<file path="src/rtl/idma_axis_loopback_pkg.sv">
// idma_axis_loopback_pkg: transform modes, default 64-bit AXI-Stream channel types
// and the data transform shared by the loopback.
package idma_axis_loopback_pkg;

    localparam int unsigned MaxDataWidth = 512;

    typedef logic [MaxDataWidth-1:0] wide_t;

    typedef enum logic [1:0] {
        MODE_PASS  = 2'd0,
        MODE_INV   = 2'd1,
        MODE_BSWAP = 2'd2,
        MODE_INC   = 2'd3
    } mode_e;

    typedef struct packed {
        logic [63:0] data;
        logic [7:0]  strb;
        logic [7:0]  keep;
        logic        last;
        logic [3:0]  id;
        logic [3:0]  dest;
        logic [7:0]  user;
    } axis_t_chan_64_t;

    typedef struct packed {
        axis_t_chan_64_t t;
        logic            tvalid;
    } axis_req_64_t;

    typedef struct packed {
        logic tready;
    } axis_rsp_64_t;

    // Works on a zero-extended word; the caller truncates back to its own width,
    // which also gives the modulo wrap for increment and drops inverted upper bits.
    function automatic wide_t transform(input mode_e mode, input wide_t data, input int unsigned nbytes);
        wide_t res;
        res = data;
        if (mode == MODE_INV) res = ~data;
        else if (mode == MODE_INC) res = data + 1'b1;
        else if (mode == MODE_BSWAP) begin
            res = '0;
            for (int unsigned i = 0; i < MaxDataWidth / 8; i++)
                if (i < nbytes) res[8*i +: 8] = data[8*(nbytes-1-i) +: 8];
        end
        return res;
    endfunction

endpackage

</file>
<file path="src/rtl/idma_axis_loopback_fifo.sv">
// idma_axis_loopback_fifo: power-of-two FIFO holding whole T-channel beats
// (data, tlast, sideband) with occupancy-derived full/empty flags.
module idma_axis_loopback_fifo #(
    parameter int unsigned Depth = 16,
    parameter type entry_t = logic
) (
    input  logic   clk_i,
    input  logic   rst_ni,
    input  logic   push,
    input  logic   pop,
    input  entry_t wdata,
    output entry_t rdata,
    output logic   full,
    output logic   empty
);

    localparam int unsigned AddrWidth = $clog2(Depth);

    entry_t mem [Depth];
    logic [AddrWidth-1:0] wptr, rptr;
    logic [AddrWidth:0] count;

    // Pointers wrap naturally because Depth is a power of two.
    always_ff @(posedge clk_i or negedge rst_ni) begin
        if (!rst_ni) begin
            wptr  <= '0;
            rptr  <= '0;
            count <= '0;
        end else begin
            if (push) wptr <= wptr + 1'b1;
            if (pop) rptr <= rptr + 1'b1;
            count <= count + {{AddrWidth{1'b0}}, push} - {{AddrWidth{1'b0}}, pop};
        end
    end

    always_ff @(posedge clk_i) begin
        if (push) mem[wptr] <= wdata;
    end

    assign rdata = mem[rptr];
    assign full  = count == (AddrWidth+1)'(Depth);
    assign empty = count == '0;

endmodule

</file>
<file path="src/rtl/idma_axis_loopback.sv">
// idma_axis_loopback: AXI-Stream loopback applying a per-packet data transform,
// buffered in cut-through or store-and-forward mode, with egress statistics.
module idma_axis_loopback
    import idma_axis_loopback_pkg::*;
#(
    parameter int unsigned DataWidth = 64,
    parameter int unsigned Depth = 16,
    parameter int unsigned CntWidth = 32,
    parameter type axis_req_t = axis_req_64_t,
    parameter type axis_rsp_t = axis_rsp_64_t,
    parameter type axis_t_chan_t = axis_t_chan_64_t
) (
    input  logic                clk_i,
    input  logic                rst_ni,
    input  logic [1:0]          mode_i,
    input  logic                store_fwd_i,
    input  axis_req_t           rx_req_i,
    output axis_rsp_t           rx_rsp_o,
    output axis_req_t           tx_req_o,
    input  axis_rsp_t           tx_rsp_i,
    output logic [CntWidth-1:0] beats_o,
    output logic [CntWidth-1:0] pkts_o,
    output logic                full_o,
    output logic                empty_o,
    output logic                overflow_o
);

    localparam int unsigned PktWidth = $clog2(Depth) + 1;

    logic full, empty, push, pop, tvalid, rx_ready;
    logic in_pkt, sf_q, overflow_q, pkt_in, pkt_out;
    mode_e mode_q, cur_mode;
    logic [PktWidth-1:0] pkt_cnt;
    logic [CntWidth-1:0] beats_q, pkts_q;
    axis_t_chan_t t_in, t_out;

    always_comb begin
        cur_mode  = in_pkt ? mode_q : mode_e'(mode_i);
        t_in      = rx_req_i.t;
        t_in.data = DataWidth'(transform(cur_mode, wide_t'(rx_req_i.t.data), DataWidth / 8));
    end

    // A full buffer without a complete packet is released so the stream cannot deadlock.
    always_comb begin
        tvalid          = !empty && (!sf_q || pkt_cnt != '0 || full);
        pop             = tvalid && tx_rsp_i.tready;
        rx_ready        = rst_ni && (!full || pop);
        push            = rx_req_i.tvalid && rx_ready;
        pkt_in          = push && rx_req_i.t.last;
        pkt_out         = pop && t_out.last;
        rx_rsp_o        = '0;
        rx_rsp_o.tready = rx_ready;
        tx_req_o        = '0;
        tx_req_o.t      = t_out;
        tx_req_o.tvalid = tvalid;
    end

    idma_axis_loopback_fifo #(
        .Depth   (Depth),
        .entry_t (axis_t_chan_t)
    ) i_fifo (
        .clk_i  (clk_i),
        .rst_ni (rst_ni),
        .push   (push),
        .pop    (pop),
        .wdata  (t_in),
        .rdata  (t_out),
        .full   (full),
        .empty  (empty)
    );

    always_ff @(posedge clk_i or negedge rst_ni) begin
        if (!rst_ni) begin
            in_pkt     <= 1'b0;
            mode_q     <= MODE_PASS;
            sf_q       <= 1'b0;
            overflow_q <= 1'b0;
            pkt_cnt    <= '0;
            beats_q    <= '0;
            pkts_q     <= '0;
        end else begin
            sf_q <= store_fwd_i;
            if (push) begin
                in_pkt <= !rx_req_i.t.last;
                if (!in_pkt) mode_q <= mode_e'(mode_i);
            end
            if (sf_q && full && pkt_cnt == '0) overflow_q <= 1'b1;
            if (pkt_in != pkt_out) pkt_cnt <= pkt_in ? pkt_cnt + 1'b1 : pkt_cnt - 1'b1;
            if (pop) begin
                beats_q <= beats_q + 1'b1;
                if (t_out.last) pkts_q <= pkts_q + 1'b1;
            end
        end
    end

    assign beats_o    = beats_q;
    assign pkts_o     = pkts_q;
    assign full_o     = full;
    assign empty_o    = empty;
    assign overflow_o = overflow_q;

endmodule

</file>
<file path="config.mk">
export PLATFORM = asap7
export DESIGN_NAME = idma_axis_loopback
export DESIGN_NICKNAME = d
export VERILOG_FILES = /design/src/rtl/idma_axis_loopback_pkg.sv /design/src/rtl/idma_axis_loopback_fifo.sv /design/src/rtl/idma_axis_loopback.sv
export SDC_FILE = /design/constraint.sdc
export NUM_CORES = 2
export LEC_CHECK = 0
export BUFFER_PORTS_ARGS = -buffer_cell BUFx2_ASAP7_75t_R
export CORE_MARGIN = 2.5
export CORE_UTILIZATION = 60
export CORNER = WC
export DETAILED_ROUTE_END_ITERATION = 7
export PLACE_DENSITY = 0.8
export SKIP_CTS_REPAIR_TIMING = 1
export SLEW_MARGIN = 20
export SYNTH_ARGS = -nofsm -noshare
export SYNTH_HDL_FRONTEND = slang
export SYNTH_SLANG_ARGS = --single-unit
</file>
<file path="constraint.sdc">
# times in ps, capacitances in fF
create_clock -name clk_i -period 1615 [get_ports clk_i]
set_input_delay 161.5 -clock clk_i [delete_from_list [all_inputs] [get_ports clk_i]]
set_output_delay 161.5 -clock clk_i [all_outputs]
set_load 3 [all_outputs]
</file>
==> results.txt <==
In the final routing, the length of wire on M2 measures 9750 um. The final clock skew came out at 15.9 ps. Detailed placement ended at an HPWL of 16900 um.

The number of standard cells after synthesis came out at 9478. The fraction of power spent switching nets is 33.4%. The number of max-slew violations in the final report is 0.

After synthesis, the cell types taking the most area are DFFHQNx1 (39%), AO21x1 (9.8%), NAND2x1 (9.8%). The global-route congestion overflow total came out at 0. The number of library cell types mapped by synthesis is 46. The final-layout worst hold slack came out at 20.1 ps.

The synthesized area divided by synthesized cell count came out at 0.124 sq um. The final antenna diode count is 0. The highest clock rate came out at 835 MHz. The number of inserted filler cells in the final layout came out at 9448. The run finished with clean final reports. Cells fill 63.3% of the core in the end. Counting along the longest clock path gives a buffer depth of 3. Adding up every negative setup slack in the final design gives 0 ps.

The largest vdd supply drop is 2.42 mV. The core area is 0.00193 sq mm. The number of clock buffers inserted by TritonCTS is 90.

Across every metal layer, demand over resource in global routing totals 13.7%. The wire length on M3 came out at 13500 um. The length in cells of the worst reg-to-reg path came out at 8.

The horizontal extent of the die is 49.2 um. Entering global routing, the biggest net connects 112 pins. For this run, the post-layout net count is 9367. The total number of clock tree sinks came out at 1639.

Across all layers, the routed design uses 84000 vias. The post-synthesis share of cell area spent on full adders, half adders and majority gates came out at 0.0523%. After synthesis, the most frequently instantiated cells are DFFHQNx1 (1552), AO21x1 (1317), NAND2x1 (1316).

The part of the power in combinational logic came out at 47.3%. The final critical path takes up 74.2% of the cycle. The remaining antenna violation count is 0. The analysis attributes to cell leakage a power of 14.0 uW. The fraction of synthesis flops using an asynchronous set or reset pin came out at 5.31%. The row count came out at 162.

The worst register-to-register path has a setup slack of 620 ps. The cell chosen for the clock root is BUFx16f. Clock-pin slew was measured on the worst setup and hold paths at 22 ps. The number of flip-flops and latches in the synthesized netlist is 1639. The layout overhead on the synthesized area is 4.20%. The remaining max-slew budget at the tightest pin came out at 16.4%.

The biggest area contributor in the post-synthesis netlist is DFFHQNx1. The first-pass GRT wire length is 42300 um. The count of final setup violators came out at 0. TritonCTS built the clock tree. The pin slew with the least headroom to its limit is 267 ps. The simple-gate portion of the synthesized area is 23.0%. The number of violations reported at the end of detailed-routing iteration 0 came out at 2342.

Data on the critical path is required at its endpoint by 1454 ps. The via density per instance is 8.63. In this run the worst hold path is classified as in2reg.

After synthesis, the largest area contributor takes up 38.6% of total cell area. The nature of the critical path endpoint is an output pin. The die is 49.2 um tall.

The number of buffers added on ports is 269. Once the floorplan was initialized, standard cells occupied 60.7% of the core. By area, the combinational part of the netlist is dominated by compound AO/OA/AOI/OAI gates. The number of design rule violations left after detail routing is 0. The sink of the worst hold path is sf_q$_DFF_PN0_. The routability congestion estimate from global placement is 0.614. The capturing point of the worst reg2reg path is i_fifo.mem[8][62]$_DFFE_PP_. The total net switching power came out at 1840 uW.

The mapped cell area came out at 0.00117 sq mm. The area of the multi-input gates came out at 584 sq um. The number of maximum-capacitance violations came out at 0. The number of synthesis warnings came out at 1. The sequential-to-total area share from yosys stat came out at 41.4%. The post-detailed-routing wire length is 28800 um. The number of top-level design ports came out at 270. The sequential group share of total power came out at 37.0%.

Setup repair after global routing left no endpoint under its margin. The launching point of the worst reg2reg path is i_fifo.wptr[3]$_DFFE_PN0P_. The area taken by flip-flops and latches is 486 sq um.

The critical path class is reg2out. The final hold violation count is 0. In this run the worst path has a maximum fanout of 95. The die outline area is 0.00242 sq mm. The internal power summed over all cells came out at 3670 uW. The worst hold path begins at store_fwd_i.

The share of layout cells above drive strength 1 is 29.6%. In the post-synthesis netlist, the cell with the most instances is DFFHQNx1. The data arrival at the endpoint of the critical path came out at 1036 ps.

Counting instances, the worst hold path has a depth of 1. STA classifies the critical path startpoint as a flop. The main flop type after synthesis is DFFHQNx1. The routed wirelength normalized by instance count came out at 2.96 um. The fraction of power consumed by the clock network is 15.7%. The first-pass iteration count of the detailed router is 6. The H-tree generated during clock tree synthesis spans 3 levels.

For this design the ratio of total power to cell area is 4530 mW/mm^2. The xor/xnor cell area share of the yosys netlist came out at 1.14%. The M4 wire length is 4970 um.

The smallest clock period supported by the final layout is computed as 1198 ps. The number of global-route vias before repair came out at 72900. The later-pin clock latency in the skew report is 141 ps. The post-synthesis compound-gate area fraction came out at 25.6%.
area by class of cell:
class,instances,share of cell area [%]
Clock buffer,138,3.89
Clock inverter,29,0.300
Inverter,876,3.16
Multi-Input combinational cell,6101,47.8
Sequential cell,1639,39.8
Tap cell,406,0.970
Tie cell,87,0.312
Timing Repair Buffer,465,3.79
worst max-delay path: stages, from the launching register on:
cell         delay [ps]
DFFASRHQNx1         161
BUFx5               128
BUFx6f              121
BUFx3               143
NAND2x1              30
OA211x2              60
OR3x1                48
AND3x1               27
AO21x1               44
BUFx2                45
worst max-delay path by stage:
stage	startpoint	end	cells after the start
finish	i_fifo.rptr[1]$_DFFE_PN0P_	tx_req_o[63]	9
detailed placement	i_fifo.rptr[1]$_DFFE_PN0P_	tx_req_o[63]	9
global placement	i_fifo.rptr[1]$_DFFE_PN0P_	tx_req_o[39]	9
global route	i_fifo.rptr[1]$_DFFE_PN0P_	tx_req_o[39]	9
floorplan	i_fifo.rptr[1]$_DFFE_PN0P_	tx_req_o[2]	11
CTS	i_fifo.rptr[1]$_DFFE_PN0P_	tx_req_o[63]	9
cells in the final DEF, fill, tap and decap left out, drive strengths merged, types with 2 or more instances in the layout:
cell / synthesis / layout
OR5: 5 / 5
OA21: 714 / 714
BUF: 861 / 603
AOI21: 81 / 81
AND3: 196 / 196
OA211: 721 / 721
OAI22: 2 / 2
TIEHI: 1 / 87
OAI21: 87 / 87
DFFASRHQN: 87 / 87
NOR2: 517 / 517
OR4: 19 / 19
AO21: 1318 / 1318
INV: 876 / 902
AO32: 15 / 15
AOI221: 3 / 3
XNOR2: 78 / 78
AO221: 12 / 12
AOI211: 4 / 4
XOR2: 5 / 5
NAND2: 1317 / 1317
NAND3: 8 / 8
AOI22: 3 / 3
AO22: 16 / 16
DFFHQN: 1552 / 1552
OR2: 60 / 60
AND2: 530 / 530
FA: 3 / 3
CKINVDC: 0 / 3
NOR3: 4 / 4
AND5: 33 / 33
OR3: 251 / 251
AND4: 97 / 97
registers in the layout (all words and copies together), names as in the netlist, 2 cells and up:
signal,cells
pkt_cnt,5
beats_o,32
pkts_o,32
i_fifo.wptr,4
i_fifo.rptr,4
i_fifo.mem,1552
i_fifo.count,5
mode_q,2
cell families (layout without fill, tap and decap cells):
| kind of cell | Yosys count | in the layout |
|---|---|---|
| AOI/OAI and AO/OA | 2978 | 2978 |
| xor gates and xnor gates | 83 | 83 |
| buffers and inverters | 1737 | 1508 |
| DFF | 1639 | 1639 |
| adders and majority gates | 3 | 3 |
| other | 1 | 87 |
| and+or+nand+nor | 3037 | 3037 |
metal layers:
metal	up-vias	part of all wire (%)	GRT usage (%)
M7	-	0	0
M6	0	0.14	0
M5	43	2.0	1.80
M4	590	17	4.88
M3	6723	47	27.4
M2	45800	34	32.7
M1	30800	-	-
metrics by stage:
stage                     total power (uW)  cell area, sq um  instances  setup slack, ps
after floorplan                       4280              1180       9564              907
after global placement                4590              1160       9517              612
after detailed placement              4630              1160       9527              607
after CTS                             5480              1210       9694              442
after global routing                  5680              1220       9741              395
final                                 5520              1220       9741              417
power by group through the flow:
stage	logic (uW)	registers, uW	clock network (uW)
floorplan	2230	2040	0
global placement	2520	2070	0
detailed placement	2550	2080	0
CTS	2570	2050	865
global route	2720	2070	892
finish	2610	2050	865
No activity file was read; power rests on OpenSTA's default activity.
